This design was run with a modified .lib file in place of the original IHP SG13G2 PDK's. Gate delays, capacitances and power were changed (see the excerpt below), so these are not the results of the original IHP SG13G2. The PDK's .lef, .gds and wire RC files are unchanged.

File: src/rtl/period_meter_pkg.sv
// rtl/period_meter_pkg.sv - shared state encoding, defaults and width helper for period_meter
package period_meter_pkg;

  localparam int DEF_CLK_PER_US = 50;

  typedef logic [1:0] state_t;

  localparam state_t ST_IDLE  = 2'd0;
  localparam state_t ST_ARM   = 2'd1;
  localparam state_t ST_COUNT = 2'd2;
  localparam state_t ST_DONE  = 2'd3;

  function automatic int rem_width(input int clk_per_us);
    return (clk_per_us < 2) ? 1 : $clog2(clk_per_us);
  endfunction

endpackage

File: src/rtl/edge_sync.sv
// rtl/edge_sync.sv - 2-flop synchroniser plus delay flop giving a one-clock rising-edge tick
module edge_sync (
  input  logic clk,
  input  logic reset,
  input  logic din,
  output logic edg
);

  logic [1:0] sync;
  logic       dly;

  always_ff @(posedge clk or posedge reset) begin
    if (reset) begin
      sync <= '0;
      dly  <= 1'b0;
    end else begin
      sync <= {sync[0], din};
      dly  <= sync[1];
    end
  end

  assign edg = sync[1] & ~dly;

endmodule

File: src/rtl/period_meter.sv
// rtl/period_meter.sv - measures N periods of a slow input in whole microseconds plus clock remainder
module period_meter
  import period_meter_pkg::*;
#(
  parameter int CLK_PER_US = DEF_CLK_PER_US,
  parameter int PRD_W      = 20,
  parameter int NCYC_W     = 4,
  parameter int TIMEOUT_US = 1000000
) (
  input  logic                                 clk,
  input  logic                                 reset,
  input  logic                                 start,
  input  logic                                 abort,
  input  logic                                 si,
  input  logic [NCYC_W-1:0]                    n_cyc,
  output logic                                 ready,
  output logic                                 done_tick,
  output logic [PRD_W-1:0]                     prd,
  output logic [rem_width(CLK_PER_US)-1:0]     rem,
  output logic                                 tmo
);

  localparam int REM_W = rem_width(CLK_PER_US);
  localparam logic [REM_W-1:0] T_MAX  = REM_W'(CLK_PER_US - 1);
  localparam logic [PRD_W-1:0] P_LAST = PRD_W'(TIMEOUT_US - 1);

  state_t            state;
  logic              edg;
  logic [REM_W-1:0]  t, t_nxt;
  logic [PRD_W-1:0]  p, p_nxt;
  logic [NCYC_W-1:0] e, n_lat;
  logic              t_wrap, tmo_hit, close_hit;

  edge_sync u_sync (
    .clk   (clk),
    .reset (reset),
    .din   (si),
    .edg   (edg)
  );

  // t/p form one mixed-radix counter: t is the sub-microsecond digit
  assign t_wrap    = (t == T_MAX);
  assign t_nxt     = t_wrap ? '0 : t + REM_W'(1);
  assign p_nxt     = t_wrap ? p + PRD_W'(1) : p;
  assign tmo_hit   = t_wrap && (p == P_LAST);
  assign close_hit = ({1'b0, e} + (NCYC_W + 1)'(1)) == {1'b0, n_lat};

  always_ff @(posedge clk or posedge reset) begin
    if (reset) begin
      state <= ST_IDLE;
      t     <= '0;
      p     <= '0;
      e     <= '0;
      n_lat <= '0;
      prd   <= '0;
      rem   <= '0;
      tmo   <= 1'b0;
    end else begin
      case (state)
        ST_IDLE: begin
          if (start) begin
            n_lat <= (n_cyc == '0) ? NCYC_W'(1) : n_cyc;
            t     <= '0;
            p     <= '0;
            state <= ST_ARM;
          end
        end
        ST_ARM: begin
          if (abort) begin
            state <= ST_IDLE;
          end else if (edg) begin
            // the opening-edge cycle itself is the first counted clock
            t     <= REM_W'(1);
            p     <= '0;
            e     <= '0;
            state <= ST_COUNT;
          end else if (tmo_hit) begin
            prd   <= '0;
            rem   <= '0;
            tmo   <= 1'b1;
            state <= ST_DONE;
          end else begin
            t <= t_nxt;
            p <= p_nxt;
          end
        end
        ST_COUNT: begin
          if (abort) begin
            state <= ST_IDLE;
          end else if (edg && close_hit) begin
            prd   <= p;
            rem   <= t;
            tmo   <= 1'b0;
            state <= ST_DONE;
          end else if (tmo_hit) begin
            prd   <= '0;
            rem   <= '0;
            tmo   <= 1'b1;
            state <= ST_DONE;
          end else begin
            t <= t_nxt;
            p <= p_nxt;
            if (edg) e <= e + NCYC_W'(1);
          end
        end
        ST_DONE: state <= ST_IDLE;
        default: state <= ST_IDLE;
      endcase
    end
  end

  assign ready     = (state == ST_IDLE);
  assign done_tick = (state == ST_DONE);

endmodule
File: config.mk
export PLATFORM = ihp-sg13g2
export DESIGN_NAME = period_meter
export DESIGN_NICKNAME = d
export VERILOG_FILES = /design/src/rtl/period_meter_pkg.sv /design/src/rtl/edge_sync.sv /design/src/rtl/period_meter.sv
export SDC_FILE = /design/constraint.sdc
export NUM_CORES = 1
export LEC_CHECK = 0
export ABC_AREA = 1
export BUFFER_PORTS_ARGS = -buffer_cell sg13g2_buf_2
export CORE_ASPECT_RATIO = 0.8
export CORE_MARGIN = 20
export CORE_UTILIZATION = 40
export DETAILED_ROUTE_END_ITERATION = 8
export GPL_ROUTABILITY_DRIVEN = 0
export LIB_FILES = /design/modified/sg13g2_stdcell_typ_1p20V_25C.lib
export PLACE_DENSITY = 0.57
export SETUP_SLACK_MARGIN = 0.2
export SKIP_CTS_REPAIR_TIMING = 1
export SYNTH_ARGS = -nofsm -noshare
export SYNTH_HDL_FRONTEND = slang
export SYNTH_SLANG_ARGS = --single-unit
File: constraint.sdc
create_clock -name clk -period 3.9 [get_ports clk]
set_input_delay 0.39 -clock clk [delete_from_list [all_inputs] [get_ports clk]]
set_output_delay 0.39 -clock clk [all_outputs]
set_load 0.01 [all_outputs]
File: ihp-sg13g2_excerpts/config.mk
# Some lines of ihp-sg13g2/config.mk
# A value set with ?= is a default, which the design's own settings replace.
export DONT_USE_CELLS += \
sg13g2_lgcp_1 \
sg13g2_sighold \
sg13g2_slgcp_1 \
sg13g2_dfrbp_2
export IO_PLACER_V ?= Metal2
export IO_PLACER_H ?= Metal3
export CORE_MARGIN ?= 17.5
export PLACE_DENSITY ?= 0.65
export MIN_ROUTING_LAYER    ?= Metal2
export MAX_ROUTING_LAYER    ?= Metal5
File: ihp-sg13g2_excerpts/tech.lef
# Some lines of ihp-sg13g2/lef/sg13g2_tech.lef
LAYER Metal2
  TYPE ROUTING ;
  DIRECTION VERTICAL ;
  PITCH 0.48 ;
  WIDTH 0.20 ;
END Metal2
LAYER Metal3
  TYPE ROUTING ;
  DIRECTION HORIZONTAL ;
  PITCH 0.42 ;
  WIDTH 0.20 ;
END Metal3
LAYER Metal4
  TYPE ROUTING ;
  DIRECTION VERTICAL ;
  PITCH 0.48 ;
  WIDTH 0.20 ;
END Metal4
LAYER Metal5
  TYPE ROUTING ;
  DIRECTION HORIZONTAL ;
  PITCH 0.42 ;
  WIDTH 0.20 ;
END Metal5
# Some lines of ihp-sg13g2/lef/sg13g2_stdcell.lef
SITE CoreSite
  CLASS CORE ;
  SIZE 0.48 BY 3.78 ;
END CoreSite
File: ihp-sg13g2_excerpts/setRC.tcl
# Some lines of ihp-sg13g2/setRC.tcl
# Resistance in kohm and capacitance in pF, per um of wire. Final timing uses extracted values instead.
set_layer_rc -layer Metal2 -resistance 2.53519E-03 -capacitance 1.69121E-04
set_layer_rc -layer Metal3 -resistance 1.54329E-03 -capacitance 1.82832E-04
set_layer_rc -layer Metal4 -resistance 6.31424E-04 -capacitance 1.66454E-04
set_layer_rc -layer Metal5 -resistance 6.84051E-04 -capacitance 8.57431E-05
set_wire_rc -signal -resistance 2.07259E-03 -capacitance 1.73072E-04
set_wire_rc -clock -resistance 2.48603E-03 -capacitance 1.44812E-04
File: ihp-sg13g2_excerpts/modified/cells.lib
/* modified .lib (not the original values) */
/* An excerpt, not the whole library; the values are the modified ones that the flow read. Cells:
   for some kinds of gate, the type with the most total area after synthesis of the first run. It
   also covers part of the worst setup path after layout of the first run. Some of that path's arcs
   have their delay table, with only the index points near the path's slews and loads. The other
   tables are samples, cut to their first index points. Everything else is left out. */
/* /design/modified/sg13g2_stdcell_typ_1p20V_25C.lib (modified) */
library (sg13g2_stdcell_typ_1p20V_25C) {
  delay_model : table_lookup;
  capacitive_load_unit (1,pf);
  leakage_power_unit : "1pW";
  time_unit : "1ns";
  voltage_unit : "1V";
  nom_voltage : 1.2;
  power_lut_template (POWER_7x7ds1) {
    variable_1 : input_transition_time;
    variable_2 : total_output_net_capacitance;
  }
  lu_table_template (TIMING_DELAY_7x7ds1) {
    variable_1 : input_net_transition;
    variable_2 : total_output_net_capacitance;
  }
  power_lut_template (passive_POWER_7x1ds1) {
    variable_1 : input_transition_time;
  }
  cell (sg13g2_a21oi_1) {
    area : 9.072;
    cell_leakage_power : 92.7264;
    pin (Y) {
      direction : "output";
      function : "!((A1*A2)+B1)";
      timing () {
        related_pin : "A1";
        timing_sense : negative_unate;
        timing_type : combinational;
        cell_rise (TIMING_DELAY_7x7ds1) {
          index_1 ("0.0186, 0.0966");
          index_2 ("0.001, 0.0234, 0.039");
          values ( \
            "0.0361209, 0.137601, 0.206927", \
            "0.0559388, 0.162595, 0.232247" \
          );
        }
      }
    }
    pin (A1) {
      direction : "input";
      capacitance : 0.00250155;
    }
    pin (A2) {
      direction : "input";
      capacitance : 0.00253108;
    }
    pin (B1) {
      direction : "input";
      capacitance : 0.00238898;
    }
  }
  cell (sg13g2_and3_1) {
    area : 12.7008;
    cell_leakage_power : 83.5973;
    pin (X) {
      direction : "output";
      function : "(A*B*C)";
      timing () {
        related_pin : "A";
        timing_sense : positive_unate;
        timing_type : combinational;
        cell_rise (TIMING_DELAY_7x7ds1) {
          index_1 ("0.0186, 0.0966, 0.174");
          index_2 ("0.001, 0.0234, 0.039");
          values ( \
            "0.0827084, 0.152267, 0.192713", \
            "0.111964, 0.181993, 0.222703", \
            "0.133261, 0.204702, 0.245433" \
          );
        }
      }
    }
    pin (A) {
      direction : "input";
      capacitance : 0.00253572;
    }
    pin (B) {
      direction : "input";
      capacitance : 0.00251441;
    }
    pin (C) {
      direction : "input";
      capacitance : 0.00252248;
    }
  }
  cell (sg13g2_buf_1) {
    area : 7.2576;
    pin (X) {
      direction : "output";
      function : "A";
      timing () {
        related_pin : "A";
        timing_sense : positive_unate;
        timing_type : combinational;
        cell_rise (TIMING_DELAY_7x7ds1) {
          index_1 ("0.0966, 0.174, 0.3294, 0.6408, 1.263");
          index_2 ("0.0234, 0.039, 0.0648");
          values ( \
            "0.205935, 0.266167, 0.365272", \
            "0.235675, 0.295793, 0.395065", \
            "0.279732, 0.339737, 0.43856", \
            "0.343631, 0.403121, 0.501819", \
            "0.434937, 0.49432, 0.59223" \
          );
        }
      }
    }
    pin (A) {
      direction : "input";
      capacitance : 0.00215022;
    }
  }
  cell (sg13g2_buf_16) {
    area : 45.36;
    cell_leakage_power : 955.919;
    pin (X) {
      direction : "output";
      function : "A";
    }
    pin (A) {
      direction : "input";
      capacitance : 0.0161974;
    }
  }
  cell (sg13g2_dfrbpq_1) {
    area : 48.9888;
    cell_leakage_power : 285.889;
    pin (Q) {
      direction : "output";
      function : "IQ";
      timing () {
        related_pin : "CLK";
        timing_sense : non_unate;
        timing_type : rising_edge;
        cell_rise (TIMING_DELAY_7x7ds1) {
          index_1 ("0.0186, 0.0966, 0.174");
          index_2 ("0.001, 0.0234");
          values ( \
            "0.126613, 0.17946", \
            "0.157045, 0.210359", \
            "0.177837, 0.231053" \
          );
        }
      }
    }
    pin (CLK) {
      direction : "input";
      capacitance : 0.00240962;
      internal_power () {
        rise_power (passive_POWER_7x1ds1) {
          index_1 ("0.0186, 0.0966");
          values ( \
            "0.0183377, 0.0176964" \
          );
        }
      }
    }
    pin (D) {
      direction : "input";
      capacitance : 0.00123507;
    }
    pin (RESET_B) {
      direction : "input";
      capacitance : 0.00442539;
    }
    ff (IQ,IQN) {
      clear : "RESET_B'";
      clocked_on : "CLK";
      next_state : "D";
    }
  }
  cell (sg13g2_inv_1) {
    area : 5.4432;
    cell_leakage_power : 44.1022;
    pin (Y) {
      direction : "output";
      function : "!(A)";
      timing () {
        related_pin : "A";
        timing_sense : negative_unate;
        timing_type : combinational;
        cell_rise (TIMING_DELAY_7x7ds1) {
          index_1 ("0.0186, 0.0966, 0.174");
          index_2 ("0.001, 0.0234, 0.039");
          values ( \
            "0.0176856, 0.0730113, 0.110198", \
            "0.0342567, 0.109546, 0.148214", \
            "0.042535, 0.138486, 0.181664" \
          );
        }
      }
      internal_power () {
        related_pin : "A";
        rise_power (POWER_7x7ds1) {
          index_1 ("0.0186, 0.0966");
          index_2 ("0.001, 0.0234");
          values ( \
            "0.0019587, 0.00251876", \
            "0.00195812, 0.002207" \
          );
        }
      }
    }
    pin (A) {
      direction : "input";
      capacitance : 0.00263805;
    }
  }
  cell (sg13g2_mux2_1) {
    area : 18.144;
    cell_leakage_power : 142.877;
    pin (X) {
      direction : "output";
      function : "(!S*A0)+(S*A1)";
      timing () {
        related_pin : "A0";
        timing_sense : positive_unate;
        timing_type : combinational;
        cell_rise (TIMING_DELAY_7x7ds1) {
          index_1 ("0.0186, 0.0966");
          index_2 ("0.001, 0.0234, 0.039");
          values ( \
            "0.074652, 0.141382, 0.183326", \
            "0.108209, 0.175254, 0.217289" \
          );
        }
      }
    }
    pin (A0) {
      direction : "input";
      capacitance : 0.00241908;
    }
    pin (A1) {
      direction : "input";
      capacitance : 0.00250961;
    }
    pin (S) {
      direction : "input";
      capacitance : 0.00439377;
    }
  }
  cell (sg13g2_nand2_1) {
    area : 7.2576;
    cell_leakage_power : 47.9349;
    pin (Y) {
      direction : "output";
      function : "!(A*B)";
    }
    pin (A) {
      direction : "input";
      capacitance : 0.00219331;
    }
    pin (B) {
      direction : "input";
      capacitance : 0.00226337;
    }
  }
  cell (sg13g2_nand2_2) {
    area : 10.8864;
    pin (Y) {
      direction : "output";
      function : "!(A*B)";
      timing () {
        related_pin : "A";
        timing_sense : negative_unate;
        timing_type : combinational;
        cell_fall (TIMING_DELAY_7x7ds1) {
          index_1 ("0.0186, 0.0966, 0.174");
          index_2 ("0.001, 0.0468");
          values ( \
            "0.0316453, 0.146475", \
            "0.0554772, 0.193669", \
            "0.0689237, 0.234661" \
          );
        }
      }
    }
    pin (A) {
      direction : "input";
      capacitance : 0.00424963;
    }
    pin (B) {
      direction : "input";
      capacitance : 0.00434198;
    }
  }
  cell (sg13g2_nand3_1) {
    area : 9.072;
    pin (Y) {
      direction : "output";
      function : "!(A*B*C)";
      timing () {
        related_pin : "A";
        timing_sense : negative_unate;
        timing_type : combinational;
        cell_fall (TIMING_DELAY_7x7ds1) {
          index_1 ("0.0186, 0.0966, 0.174");
          index_2 ("0.001, 0.0234");
          values ( \
            "0.0500797, 0.205477", \
            "0.0791395, 0.247472", \
            "0.0976218, 0.287655" \
          );
        }
      }
    }
    pin (A) {
      direction : "input";
      capacitance : 0.00218863;
    }
    pin (B) {
      direction : "input";
      capacitance : 0.00228721;
    }
    pin (C) {
      direction : "input";
      capacitance : 0.00226417;
    }
  }
  cell (sg13g2_nand4_1) {
    area : 10.8864;
    pin (Y) {
      direction : "output";
      function : "!(A*B*C*D)";
      timing () {
        related_pin : "A";
        timing_sense : negative_unate;
        timing_type : combinational;
        cell_fall (TIMING_DELAY_7x7ds1) {
          index_1 ("0.0186, 0.0966");
          index_2 ("0.001, 0.0234");
          values ( \
            "0.0651421, 0.269279", \
            "0.0949435, 0.307231" \
          );
        }
      }
    }
    pin (A) {
      direction : "input";
      capacitance : 0.00218198;
    }
    pin (B) {
      direction : "input";
      capacitance : 0.00228786;
    }
    pin (C) {
      direction : "input";
      capacitance : 0.00230209;
    }
    pin (D) {
      direction : "input";
      capacitance : 0.0022795;
    }
  }
  cell (sg13g2_nor2_1) {
    area : 7.2576;
    cell_leakage_power : 66.3388;
    pin (Y) {
      direction : "output";
      function : "!(A+B)";
      internal_power () {
        related_pin : "B";
        rise_power (POWER_7x7ds1) {
          index_1 ("0.0186, 0.0966");
          index_2 ("0.001, 0.0234");
          values ( \
            "0.00223291, 0.00265055", \
            "0.00214952, 0.00239736" \
          );
        }
      }
    }
    pin (A) {
      direction : "input";
      capacitance : 0.00316231;
    }
    pin (B) {
      direction : "input";
      capacitance : 0.00303582;
    }
  }
  cell (sg13g2_nor2_2) {
    area : 10.8864;
    pin (Y) {
      direction : "output";
      function : "!(A+B)";
      timing () {
        related_pin : "A";
        timing_sense : negative_unate;
        timing_type : combinational;
        cell_rise (TIMING_DELAY_7x7ds1) {
          index_1 ("0.0186, 0.0966");
          index_2 ("0.001, 0.0234");
          values ( \
            "0.0342733, 0.0923966", \
            "0.0545734, 0.119101" \
          );
        }
      }
    }
    pin (A) {
      direction : "input";
      capacitance : 0.00603545;
    }
    pin (B) {
      direction : "input";
      capacitance : 0.00582849;
    }
  }
  cell (sg13g2_o21ai_1) {
    area : 9.072;
    cell_leakage_power : 83.5824;
    pin (Y) {
      direction : "output";
      function : "!((A1+A2)*B1)";
      timing () {
        related_pin : "A2";
        timing_sense : negative_unate;
        timing_type : combinational;
        cell_fall (TIMING_DELAY_7x7ds1) {
          index_1 ("0.174, 0.3294, 0.6408");
          index_2 ("0.001, 0.0234");
          values ( \
            "0.0722604, 0.189746", \
            "0.0866897, 0.234441", \
            "0.101669, 0.301854" \
          );
        }
      }
    }
    pin (A1) {
      direction : "input";
      capacitance : 0.00320297;
    }
    pin (A2) {
      direction : "input";
      capacitance : 0.00317357;
    }
    pin (B1) {
      direction : "input";
      capacitance : 0.00304915;
    }
  }
  cell (sg13g2_or2_1) {
    area : 9.072;
    cell_leakage_power : 66.6391;
    pin (X) {
      direction : "output";
      function : "(A+B)";
      timing () {
        related_pin : "A";
        timing_sense : positive_unate;
        timing_type : combinational;
        cell_rise (TIMING_DELAY_7x7ds1) {
          index_1 ("0.0186, 0.0966");
          index_2 ("0.001, 0.0234");
          values ( \
            "0.0417114, 0.0905323", \
            "0.0692125, 0.118421" \
          );
        }
      }
    }
    pin (A) {
      direction : "input";
      capacitance : 0.00249344;
    }
    pin (B) {
      direction : "input";
      capacitance : 0.00232009;
    }
  }
  cell (sg13g2_xnor2_1) {
    area : 14.5152;
    cell_leakage_power : 118.808;
    pin (Y) {
      direction : "output";
      function : "!(A^B)";
      timing () {
        related_pin : "A";
        timing_sense : non_unate;
        timing_type : combinational;
        cell_rise (TIMING_DELAY_7x7ds1) {
          index_1 ("0.0186, 0.0966, 0.174");
          index_2 ("0.001, 0.0234, 0.039");
          values ( \
            "0.0718029, 0.246068, 0.364778", \
            "0.108158, 0.28853, 0.40772", \
            "0.130742, 0.325204, 0.445425" \
          );
        }
      }
    }
    pin (A) {
      direction : "input";
      capacitance : 0.00567801;
    }
    pin (B) {
      direction : "input";
      capacitance : 0.00513919;
    }
  }
}
Results with the modified .lib:
## Word level (Yosys, flattened, before mapping)

Index checks and enable logic that the tools add are counted.

- Register bits after elaboration: 66
- Word-level logic and storage cells: 89
- Input port bits: 9

- Reductions and logical operators: 10
- Bitwise operators: 2
- Equal/unequal tests: 14
- Add/subtract/negate cells: 4
- Mux-type cells: 49

Operators by type and width:

| kind | number |
|---|---|
| $mux 20 | 12 |
| $mux 6 | 12 |
| $pmux 20 s3 | 1 |
| $pmux 20 s2 | 1 |
| $mux 4 | 7 |
| $add 20x1->20 const B | 1 |
| $eq 20x20->1 const B | 1 |
| $pmux 6 s3 | 1 |
| $ne 2x2->1 const B | 8 |
| $mux 2 | 6 |
| $pmux 6 s2 | 1 |
| $pmux 2 s4 | 1 |
| $pmux 4 s2 | 1 |
| $reduce_and 7->1 | 1 |
| $add 6x1->6 const B | 1 |
| $eq 6x6->1 const B | 1 |
| $add 4x1->5 const B | 1 |
| $eq 5x4->1 | 1 |
| $mux 1 | 5 |
| $reduce_and 5->1 | 1 |
| $add 4x1->4 const B | 1 |
| $eq 2x2->1 const B | 2 |
| $logic_not 4->1 | 1 |
| $reduce_and 4->1 | 1 |
| other kinds (9) | 10 |

## Depth between registers and ports, before layout

Gate-level depths: netlist of the first run.

- Word-level depth: 7
- Mapped depth: 15
- Gate-level depth less buffers: 15

## Modules after synthesis

Synthesis of the first run repeated with hierarchy kept, for this count alone.

- Cells, all modules: 398
- Area total of the unflattened synthesis: 5968.1 µm²

Modules (own cells, without submodules):

| module | instances | cells each | area an instance (µm²) | sequential area each (µm²) |
|---|---|---|---|---|
| period_meter | 1 | 392 | 5797.5 | 3086.3 |
| edge_sync | 1 | 6 | 170.6 | 147.0 |

## Worst setup path after synthesis of the first run

No wires, ideal clock.

- Path type: register to register
- Start point: register t[5]
- End point: register prd[0]
- Slack: 2.551 ns
- Setup time: 0.098 ns
- Arrival: 1.252 ns
- Data required time: 3.802 ns
- Period minus slack after synthesis: 1.349 ns
- Stages on the path, launching flop included: 12
- Buffers on the path: 2
- Cells stage by stage: dfrbpq_1 -> nand2_2 -> nor2_2 -> nand4_1 -> nor3_2 -> nand3_1 -> nor2_2 -> nand2_2 -> o21ai_1 -> buf_8 -> buf_16 -> o21ai_1

- Cells in the longest elaborated chain, start to end: 6
- Elaborated cells between the ends (all ways): 8
- Classes of those cells: eq/ne (1); mux (6); reduce/logical (1)

Ends and longest elaborated chain:

| element | RTL line | source |
|---|---|---|
| from (decl) | period_meter.sv:29 | `logic [REM_W-1:0] t, t_nxt;` |
| from (signal assigned) | period_meter.sv:83 | `t <= t_nxt;` |
| from (signal assigned) | period_meter.sv:101 | `t <= t_nxt;` |
| $eq 6x6->1 * | period_meter.sv:42 | `assign t_wrap = (t == T_MAX);` |
| $logic_and 1x1->1 * | period_meter.sv:45 | `assign tmo_hit = t_wrap && (p == P_LAST);` |
| $mux 20 * | -- |  |
| $mux 20, on equally long branches (2 in a row) | -- |  |
| $pmux 20 s2 * | -- |  |
| to (signal assigned) | period_meter.sv:91 | `prd <= p;` |
| to (decl) | period_meter.sv:18 | `output logic [PRD_W-1:0] prd,` |

Every way passes the cells marked *; elsewhere a longest branch is shown, timed or not. The select of a mux whose other input is x is not followed.
A chain may end at the register's enable or synchronous reset.

## Worst setup path in the final report of the first run

- Start point: register t[4]
- End point: register prd[17]

Same word-level chain as after synthesis.

## Use of the excerpt's cells after synthesis of the first run

Cells by type:

| cell | number | area (µm²) |
|---|---|---|
| dfrbpq_1 | 66 | 3233.3 |
| inv_1 | 99 | 538.9 |
| nor2_1 | 60 | 435.5 |
| nand2_1 | 45 | 326.6 |
| o21ai_1 | 30 | 272.2 |
| a21oi_1 | 25 | 226.8 |
| buf_16 | 2 | 90.7 |
| nand3_1 | 8 | 72.6 |
| nand2_2 | 6 | 65.3 |
| xnor2_1 | 4 | 58.1 |
| nor2_2 | 5 | 54.4 |
| nand4_1 | 4 | 43.5 |
| and3_1 | 2 | 25.4 |
| mux2_1 | 1 | 18.1 |
| or2_1 | 1 | 9.1 |
| types not in the excerpt (13) | 57 | 596.6 |
| all cells | 415 | 6067.1 |

## Slew, load and delay along the final worst setup path of the first run

Extracted parasitics: loads include the wires, and delays are computed at the effective capacitance, not at the whole load.

- Path type: register to register
- Clock arrival at the launching flip-flop: 0.4726 ns

Arcs:

| cell | timing arc | edge in and out | wire delay to the input (ns) | input transition (ns) | load capacitance (pF) | cell delay (ns) |
|---|---|---|---|---|---|---|
| dfrbpq_1 | CLK->Q | rise->rise | 0.0000 | 0.0489 | 0.0210 | 0.1855 |
| nand2_2 | A->Y | rise->fall | 0.0004 | 0.0748 | 0.0074 | 0.0673 |
| nor2_2 | A->Y | fall->rise | 0.0001 | 0.0492 | 0.0098 | 0.0659 |
| nand4_1 | A->Y | rise->fall | 0.0001 | 0.0505 | 0.0163 | 0.2186 |
| nor3_2 | C->Y | fall->rise | 0.0002 | 0.2371 | 0.0081 | 0.1128 |
| nand3_1 | A->Y | rise->fall | 0.0001 | 0.0996 | 0.0185 | 0.2119 |
| nor2_2 | B->Y | fall->rise | 0.0002 | 0.2016 | 0.0271 | 0.1580 |
| nand2_2 | A->Y | rise->fall | 0.0004 | 0.1321 | 0.0081 | 0.0851 |
| o21ai_1 | B1->Y | fall->rise | 0.0000 | 0.0614 | 0.0418 | 0.1816 |
| buf_1 | A->X | rise->rise | 0.0007 | 0.4137 | 0.0408 | 0.3634 |
| buf_1 | A->X | rise->rise | 0.0004 | 0.2380 | 0.0369 | 0.3054 |
| o21ai_1 | A2->Y | rise->fall | 0.0007 | 0.2158 | 0.0023 | 0.0832 |

- Arrival: 2.5145 ns
- Data required time: 4.2761 ns
- Slack: 1.7616 ns

Results with the modified .lib:
==> results.md, run 1 <==
- Drt first pass iters: 4
- Port Buffers: 37
- Post-DP HPWL: 8060 microns
- Routed vias/inst: about 5.6
- Fill cells: 909
- LEAKAGE: 245 nW
- Crit Path Category: register to register
- R2R Path End: prd[17]
- WL Metal2: 4920 microns
- Die W: between 150 and 200 microns
- Global-route wire length before repair: 17100 microns
- Critical path endpoint category: register
- Sink Count: 66
- Share of cells above drive strength 1: about 16%
- Crit path max-delay cell type: buf_1
- Hold Path Class: input pin to register
- Arrival time at the worst endpoint: ~2.5 ns
- Leading area contributor after synthesis: dfrbpq_1
- Relative slew slack: 83.5%
- Seq/Total Area, Yosys: 53.3%
- All-Layer GR Usage: 5.67%
- H-tree levels: 4
- Row Count: 28
- Cell area after synthesis: just over 6000 sq um
- Ranking of synthesized cells by area: dfrbpq_1 (53%), inv_1 (8.9%), nor2_1 (7.2%)
- Area post-placement: ~6400 sq um
- Ant. Diodes: 0
- RSZ-0062 raised after global routing: no
- Total gr overflow: 0
- Synth unique cells: 28
- Reg2Reg Depth: 11
- Worst skew pair latency: 0.48 ns
- Setup crit end: prd[17]
- Failing checks: fanout limit
- Max-fanout violation count: 1
- Post-synthesis net count: 424
- ANT nets after route: 0
- # Taps: 0
- Largest net degree at the start of global routing: 17
- Initial antenna violation count: 0
- Vias: between 2000 and 3000
- Area growth from synthesis to layout: 14.2%
- Final Skew: 0.0120 ns
- Die area: 26700 sq um
- Multi-input logic area: about 2100 sq um
- Reg2reg start: t[4]
- Period utilization: 54.8%
- Reg clk slew, reported paths: 0.05 ns
- Setup crit start kind: register
- Pint: 2.06 mW
- Flop2flop setup slack: about 1.8 ns
- Io pins: 38
- Clock Tree Buf Depth: 2
- Clk root buf: buf_4
- Initial drt markers: 159
- Slew @ Worst Pin: slightly above 0.4 ns
- Wire length per cell: 21.0 microns
- Status: complete, but fails checks
- CTS tree: built
- Yosys top cell area share: 53.3%
- Post-synthesis register bit count: 66
- Fin. max-slew vios: 0
- Total area of sequential cells: approximately 3200 sq um
- Critical path launch point: t[4]
- Worst stage delay on the critical path: 0.36 ns
- YS warnings: 1
- Metal3 WL post-DR: 5330 microns
- Final instance area: about 7000 sq um
- Total power: approximately 2.4 mW
- Vias in the first global route: 2913
- Sw Ratio: 12.6%
- Initial Util: between 40% and 50%
- CTS Buf Count: 17
- Final hold viol count: 0
- Core Footprint: about 15000 sq um
- Pwr dens: 341 nW/um^2
- Finish-stage setup viols: 0
- Switch Pwr: approximately 0.30 mW
- DRC viols: 0
- Clock Power Share: 25.0%
- Peak supply drop: 2980 uV
- Post-Route WL: about 10000 microns
- Max Fanout on Critical Path: 8
- TNS Setup: 0 ns
- Part of the power in registers: about two thirds
- Maxcap violations: 0
- Final critical-path required period: 2.14 ns
- Avg Inst Size Synth: 14.6 sq um
- Crit path cell chain: nand2_2 > nor2_2 > nand4_1 > nor3_2 > nand3_1 > nor2_2 > nand2_2 > o21ai_1 > buf_1 > buf_1 > o21ai_1
- Die H: about 150 microns
- Post-Syn Instances: between 400 and 500
- Worst EP required: 4.28 ns
- WL Metal4: 171 microns
- Max Fclk: ~470 MHz
- Combinational share of power: 6.8%
- Nets: between 400 and 500
- Hold Startpoint: n_cyc[2]
## worst min-delay path by stage
stage,endpoint,slack [ns],depth (start not counted)
after floorplan,u_sync.sync[1],0.15,0
after global placement,u_sync.sync[1],0.15,0
after detailed placement,u_sync.sync[1],0.15,0
after CTS,u_sync.sync[0],-0.0001,1
after global routing,n_lat[2],0.04,3
final,n_lat[2],0.1,3
## synth_stat cells (all sizes together)
cell      n
a21oi    25
a221oi    3
a22oi     8
and2      1
and3      2
buf       7
dfrbpq   66
inv     100
mux2      1
nand2    51
nand2b    2
nand3     8
nand3b    1
nand4     4
nor2     65
nor2b     3
nor3     26
nor4      7
o21ai    30
or2       1
xnor2     4
## worst max-delay path, delay by kind of cell (launching register included)
kind	cells	cell delay (ns)
AO/OA/AOI/OAI	2	0.26
AND/OR/NAND/NOR	7	0.93
flip-flops	1	0.19
buffers and inverters	2	0.67
## stage by stage
stage | setup WS [ns] | hold WS (ns) | utilization, % | cells
final | 1.76 | 0.0963 | 47.7 | 497
after global routing | 1.48 | 0.0420 | 47.7 | 497
after detailed placement | 1.74 | 0.148 | 44.0 | 465
after floorplan | 2.51 | 0.147 | - | 415
after global placement | 1.87 | 0.150 | 44.0 | 465
after CTS | 1.74 | -0.000124 | 47.6 | 496
## final cells by class
class / instances / area share, %
Sequential cell: 66 / 46.7
Multi-Input combinational cell: 242 / 30.8
Inverter: 100 / 7.88
Clock buffer: 31 / 7.49
Timing Repair Buffer: 58 / 7.18
## placed cells by master (no fill, tap or decap)
cell type      count
nor2_1            60
nor2_2             5
nor4_1             7
mux2_1             1
or2_1              1
nor3_1            24
dfrbpq_1          66
buf_2             51
a21oi_1           25
dlygate4sd3_1      1
nand3_1            8
buf_1             20
xnor2_1            4
nand2_2            6
and3_1             2
and2_1             1
a221oi_1           3
buf_8             16
o21ai_1           30
a22oi_1            8
nand2b_1           2
nand4_1            4
buf_4              1
nor2b_1            3
inv_1             99
nand3b_1           1
nand2_1           45
inv_2              1
nor3_2             2
## power groups by stage
stage | registers [mW] | clock network, mW | logic, mW
after CTS | 1.61 | 0.605 | 0.161
after floorplan | 1.63 | 0 | 0.112
final | 1.61 | 0.590 | 0.160
after global placement | 1.63 | 0 | 0.159
after global routing | 1.61 | 0.633 | 0.183
after detailed placement | 1.63 | 0 | 0.160
## cell families after synthesis
group	Yosys count	synth area share (%)
AO/OA/AOI/OAI	66	10.4
buffers and inverters	107	11.6
multiplexers	1	0.299
XOR/XNOR	4	0.957
flip-flops	66	53.3
AND/OR/NAND/NOR	171	23.5
## metal layers
layer   share of wire (%)  GRT usage (%)  up-vias
Metal1                  -              -     1511
Metal2                 47           12.1     1227
Metal3                 51           10.7       47
Metal4                1.6         0.0524        2
Metal5              0.038              0        -
## registers in the layout, summed over array words and instances (netlist names), 2 cells and up
signal / flops
p: 20
n_lat: 4
state: 2
t: 6
e: 4
prd: 20
u_sync.sync: 2
rem: 6
Note: power is estimated with default switching activity, not from simulation.
==> run 2: changes to the inputs <==
Settings changed: ABC_AREA 1 to 0.
Clock period 3.9 ns to 2.2 ns, I/O delays scaled along.
Results with the modified .lib:
==> results.md, run 2 <==
- Fin. max-slew vios: 0 (unchanged)
- Reg clk slew, reported paths: 0.04 ns (was 0.05 ns)
- Total gr overflow: 0 (unchanged)
- Final non-filler cell total: 465 (was 497)
- Largest regs: p (20), prd (20) (unchanged)
- Status: complete, but fails checks (unchanged)
- Nets: 462 (was 494)
- Final Skew: 0.0153 ns (was 0.0120 ns)
- WHS Path Cells: 2 (was 3)
- Slew @ Worst Pin: 0.391 ns (was 0.414 ns)
- Worst skew pair latency: 0.42 ns (was 0.48 ns)
- Final hold viol count: 1 (was 0)
- Ant. Diodes: 0 (unchanged)
- Initial Util: 41.1% (was 41.8%)
- Reg2Reg Depth: 7 (was 11)
- Finish-stage setup viols: 0 (unchanged)
- TNS Setup: 0 ns (unchanged)
- Synth unique cells: 33 (was 28)
- Avg Inst Size Synth: 16.7 sq um (was 14.6 sq um)
- Fill cells: 847 (was 909)
- Seq/Total Area, Yosys: 51.2% (was 53.3%)
- Io pins: 38 (unchanged)
- DRC viols: 0 (unchanged)
- Post-DP HPWL: 8860 microns (was 8060 microns)
- Top-count cell post-synth: dfrbpq_1 (was inv_1)
- Core Footprint: 15400 sq um (was 14500 sq um)
- Post-synthesis net count: 386 (was 424)
- Relative slew slack: 84.4% (was 83.5%)
- Clock Tree Buf Depth: 2 (unchanged)
- Wire length per cell: 25.6 microns (was 21.0 microns)
- Die area: 27500 sq um (was 26700 sq um)
- Die H: 152 microns (was 150 microns)
- Final setup margin: 0.409 ns (was 1.76 ns)
- Most common cell after layout, fill and taps aside: dfrbpq_1 (was inv_1)
- Port Buffers: 37 (unchanged)
- Crit path cell chain: nor4_1 > nand4_1 > nor4_2 > o21ai_1 > buf_1 > buf_1 > a21o_1 (was nand2_2 > nor2_2 > nand4_1 > nor3_2 > nand3_1 > nor2_2 > nand2_2 > o21ai_1 > buf_1 > buf_1 > o21ai_1)
- Yosys top cell area share: 51.2% (was 53.3%)
- # Taps: 0 (unchanged)
- Max-fanout violation count: 1 (unchanged)
- Die W: 180 microns (was 178 microns)
- All-Layer GR Usage: 5.77% (was 5.67%)
- Final critical-path required period: 1.79 ns (was 2.14 ns)
- Failing checks: hold timing, fanout limit (was fanout limit)
- CTS tree: built (unchanged)
- Max Fanout on Critical Path: 8 (unchanged)
- Final hold slack: -0.00353 ns (was 0.0963 ns)
- ANT nets after route: 0 (unchanged)
- Crit path max-delay cell type: nand4_1 (was buf_1)
- RSZ-0062 raised after global routing: no (unchanged)
- YS warnings: 1 (unchanged)
- Peak supply drop: 5710 uV (was 2980 uV)
- Worst EP required: 2.53 ns (was 4.28 ns)
- H-tree levels: 4 (unchanged)
- Critical path endpoint category: register (unchanged)
- Cell area after synthesis: 6310 sq um (was 6070 sq um)
- Ranking of synthesized cells by area: dfrbpq_1 (51%), a21o_1 (7.4%), o21ai_1 (7.2%) (was dfrbpq_1 (53%), inv_1 (8.9%), nor2_1 (7.2%))
- Initial drt markers: 134 (was 159)
- Commonest cells in the netlist: dfrbpq_1 (66), o21ai_1 (50), a21o_1 (37), and2_1 (33), nor2_1 (24) (was inv_1 (99), dfrbpq_1 (66), nor2_1 (60), nand2_1 (45), o21ai_1 (30))
- Maxcap violations: 0 (unchanged)
- Synth Flop Type: dfrbpq_1 (unchanged)
- Most frequent cells in the layout: dfrbpq_1 (66), buf_2 (52), o21ai_1 (50), a21o_1 (37), buf_1 (35) (was inv_1 (99), dfrbpq_1 (66), nor2_1 (60), buf_2 (51), nand2_1 (45))
- Vias in the first global route: 2989 (was 2913)
- Largest net degree at the start of global routing: 17 (unchanged)
- Vias: 2975 (was 2787)
- Row Count: 29 (was 28)
- Post-Place Setup Slack: 0.396 ns (was 1.74 ns)
- Period utilization: 81.4% (was 54.8%)
- Routed vias/inst: 6.40 (was 5.61)
- Global-route wire length before repair: 18300 microns (was 17100 microns)
- Setup crit start kind: register (unchanged)
- Share of cells above drive strength 1: 16.1% (was 16.5%)
- Sink Count: 66 (unchanged)
- Drt first pass iters: 4 (unchanged)
- Cell mode on critical path: buf_1
- Clk root buf: buf_8 (was buf_4)
- Worst stage delay on the critical path: 0.34 ns (was 0.36 ns)
- Post-synthesis register bit count: 66 (unchanged)
- Initial antenna violation count: 0 (unchanged)
- CTS Buf Count: 17 (unchanged)
- Arrival time at the worst endpoint: 2.12 ns (was 2.51 ns)
- Crit Path Category: register to register (unchanged)
- Post-Route WL: 11900 microns (was 10400 microns)
- Area growth from synthesis to layout: 20.8% (was 14.2%)
- Max Fclk: 558 MHz (was 468 MHz)
- Placed Instances: 432 (was 465)
- Leading area contributor after synthesis: dfrbpq_1 (unchanged)
- Pwr dens: 645 nW/um^2 (was 341 nW/um^2)
- LEAKAGE: 268 nW (was 245 nW)
- Hold Path Class: input pin to register (unchanged)
- Post-Syn Instances: 377 (was 415)
-- run 2: where the power goes --
group / total (mW) / switching, mW / internal (mW)
Clock: 1.71 / 0.422 / 1.29
Combinational: 0.357 / 0.183 / 0.173
Sequential: 2.85 / 0.0440 / 2.80
Total: 4.92 / 0.649 / 4.27
-- run 2: final timing paths --
path	startpoint	to	slack [ns]
min in group asynchronous	reset	state[1]	0.05
worst max register to register	p[6]	prd[17]	0.41
max in group asynchronous	reset	prd[17]	1.42
worst min register to register	u_sync.sync[0]	u_sync.sync[1]	0.16
worst min-delay path	abort	state[0]	-0.004
worst max-delay path	p[6]	prd[17]	0.41
-- run 2: metrics by stage --
step	power, mW	cell area, sq um	util, %
floorplan	3.16	6310	-
global placement	3.23	6720	43.7
detailed placement	3.23	6720	43.7
CTS	4.94	7590	49.4
global route	5.04	7630	49.6
finish	4.92	7630	49.6
-- run 2: cells by family after synthesis --
| family | after synthesis | synth area share (%) |
|---|---|---|
| AOI/OAI and AO/OA | 109 | 18.4 |
| xor gates and xnor gates | 5 | 1.15 |
| buffers and inverters | 33 | 4.63 |
| DFF | 66 | 51.2 |
| muxes | 3 | 0.863 |
| and+or+nand+nor | 161 | 23.8 |
-- run 2: cell type report --
type | instances | area (sq um) | area share [%]
clock buffers | 31 | 876 | 11.5
multi-input cells | 278 | 2790 | 36.5
inverters | 14 | 76.2 | 0.999
repair buffers | 76 | 655 | 8.59
flip-flops and latches | 66 | 3230 | 42.4
-- run 2: critical path: cells and delay by family, from the launching register on --
kind                   cells  cell delay, ns
AND/OR/NAND/NOR            3            0.82
buffers and inverters      2            0.45
AO/OA/AOI/OAI              2            0.26
flip-flops                 1            0.19
-- run 2: routing by layer --
| metal | part of all wire (%) | GRT usage (%) | up-vias | wire (microns) |
|---|---|---|---|---|
| Metal2 | 49 | 12.7 | 1391 | 5840 |
| Metal4 | 0.66 | 0 | 0 | 79 |
| Metal3 | 50 | 10.6 | 41 | 6000 |
| Metal5 | 0 | 0 | - | 0 |
| Metal1 | - | - | 1543 | - |
==> run 3: changes to the inputs <==
Settings changed: PLACE_DENSITY 0.57 to 0.59.
Clock period 2.2 ns to 1.45 ns, I/O delays scaled along.
Results with the modified .lib:
==> results.md, run 3 (synthesized netlist as in run 2, its figures left out) <==
- Initial antenna violation count: 0 (unchanged)
- Critical path launch point: n_lat[3] (was p[6])
- CP bufs+invs: 2 (unchanged)
- Max Fanout on Critical Path: 8 (unchanged)
- Area growth from synthesis to layout: 33.0% (was 20.8%)
- Vias in the first global route: 3144 (was 2989)
- Stages on worst setup path: 8 (was 7)
- R2R Path End: p[12] (was prd[17])
- GR Util Metal2: 14.0% (was 12.7%)
- Final setup margin: -0.0375 ns (was 0.409 ns)
- Post-Route WL: 13100 microns (was 11900 microns)
- Setup crit end: p[12] (was prd[17])
- Drt first pass iters: 4 (unchanged)
- Global-route wire length before repair: 19700 microns (was 18300 microns)
- WL Metal4: 177 microns (was 79 microns)
- Nets: 510 (was 462)
- Fin. max-slew vios: 0 (unchanged)
- Reg2reg start: n_lat[3] (was p[6])
- Critical path endpoint category: register (unchanged)
- Final instance area: 8390 sq um (was 7630 sq um)
- DRC viols: 0 (unchanged)
- Final Skew: 0.0117 ns (was 0.0153 ns)
- Core Footprint: 15400 sq um (unchanged)
- Sink Count: 66 (unchanged)
- Metal3 WL post-DR: 6250 microns (was 6000 microns)
- Initial Util: 41.1% (unchanged)
- Ant. Diodes: 0 (unchanged)
- Routed vias/inst: 6.03 (was 6.40)
- Worst stage delay on the critical path: 0.26 ns (was 0.34 ns)
- Largest regs: p (20), prd (20) (unchanged)
- Die H: 152 microns (unchanged)
- # Taps: 0 (unchanged)
- Io pins: 38 (unchanged)
- Crit path max-delay cell type: o21ai_1 (was nand4_1)
- Hold Path Class: input pin to asynchronous set/reset pin (was input pin to register)
- Total gr overflow: 0 (unchanged)
- LEAKAGE: 255 nW (was 268 nW)
- Worst skew pair latency: 0.42 ns (about the same)
- Share of cells above drive strength 1: 21.2% (was 16.1%)
- Crit path cell chain: xnor2_1 > and2_1 > a221oi_1 > o21ai_1 > buf_1 > buf_8 > a21o_1 > a21o_1 (was nor4_1 > nand4_1 > nor4_2 > o21ai_1 > buf_1 > buf_1 > a21o_1)
- Reg clk slew, reported paths: 0.04 ns (about the same)
- Crit Path Category: register to register (unchanged)
- Reg2Reg Depth: 8 (was 7)
- Largest net degree at the start of global routing: 17 (unchanged)
- Area post-placement: 6990 sq um (was 6720 sq um)
- Final hold viol count: 0 (was 1)
- Initial drt markers: 138 (was 134)
- RSZ-0062 raised after global routing: yes (was no)
- Vias: 3095 (was 2975)
- Final critical-path required period: 1.49 ns (was 1.79 ns)
- Status: complete, but fails checks (unchanged)
- Grt Metal4 use: 0% (unchanged)
- Arrival time at the worst endpoint: 1.81 ns (was 2.12 ns)
- GRT Metal3 Usage: 11.1% (was 10.6%)
- Fill cells: 828 (was 847)
- CTS Buf Count: 17 (unchanged)
- Die W: 180 microns (unchanged)
- Finish-stage setup viols: 16 (was 0)
- ANT nets after route: 0 (unchanged)
- Most frequent cells in the layout: buf_2 (60), dfrbpq_1 (60), buf_1 (56), o21ai_1 (50), a21o_1 (37) (was dfrbpq_1 (66), buf_2 (52), o21ai_1 (50), a21o_1 (37), buf_1 (35))
- Die area: 27500 sq um (unchanged)
- Failing checks: fanout limit, setup timing (was hold timing, fanout limit)
- All-Layer GR Usage: 6.21% (was 5.77%)
- Max Fclk: 672 MHz (was 558 MHz)
- Post-DP HPWL: 9240 microns (was 8860 microns)
- Period utilization: 103% (was 81.4%)
- Cell mode on critical path: a21o_1 (was buf_1)
- Clk root buf: buf_8 (unchanged)
- Wire length per cell: 25.5 microns (was 25.6 microns)
- Peak supply drop: 9040 uV (was 5710 uV)
- Port Buffers: 37 (unchanged)
- Maxcap violations: 0 (unchanged)
- CTS tree: built (unchanged)
- GRT busiest layer: Metal2 (unchanged)
- Pwr dens: 907 nW/um^2 (was 645 nW/um^2)
- Worst EP required: 1.77 ns (was 2.53 ns)
- Flop2flop setup slack: -0.04 ns (was 0.41 ns)
- Setup crit start kind: register (unchanged)
- Total power: 7.61 mW (was 4.92 mW)
- Row Count: 29 (unchanged)
- Slew @ Worst Pin: 0.308 ns (was 0.391 ns)
- H-tree levels: 4 (unchanged)
- Top delay family on crit path: compound AO/OA/AOI/OAI gates (was simple AND/OR/NAND/NOR gates)
- Max-fanout violation count: 1 (unchanged)
- WL Metal2: 6630 microns (was 5840 microns)
- Relative slew slack: 87.7% (was 84.4%)
- Clock Tree Buf Depth: 2 (unchanged)
run 3: cell type report:
class                      count  area [sq um]  share of cell area, %
inverter                      14          76.2                  0.908
clock buffer                  31           876                   10.4
timing repair buffer         124          1380                   16.4
multi-input combinational    278          2820                   33.6
sequential                    66          3240                   38.7
run 3: worst min-delay path by stage:
stage / from / end / cells after the start
floorplan: u_sync.sync[0] / u_sync.sync[1] / 0
global placement: u_sync.sync[0] / u_sync.sync[1] / 0
detailed placement: u_sync.sync[0] / u_sync.sync[1] / 0
CTS: si / u_sync.sync[0] / 1
global route: reset / p[7] / 2
finish: reset / p[8] / 2
run 3: where the power goes:
part	internal (mW)	total [mW]	switching (mW)
clock	1.96	2.62	0.655
combinational	0.347	0.670	0.323
sequential	4.27	4.32	0.0552
run 3: metrics by stage:
step	utilization [%]	TNS, ns	hold slack (ns)	std cells	worst slack, ns
floorplan	-	0	0.147	377	0.127
global placement	45.5	0	0.151	457	0.00290
detailed placement	45.5	-0.908	0.152	457	-0.0713
CTS	51.2	-0.970	-0.180	488	-0.0820
global route	54.6	-3.74	-0.00702	513	-0.145
finish	54.6	-0.283	0.0225	513	-0.0375
run 3: routing by layer:
metal / vias to the layer above / part of all wire, %
Metal1: 1646 / -
Metal4: 0 / 1.4
Metal2: 1412 / 51
Metal5: - / 0
Metal3: 37 / 48
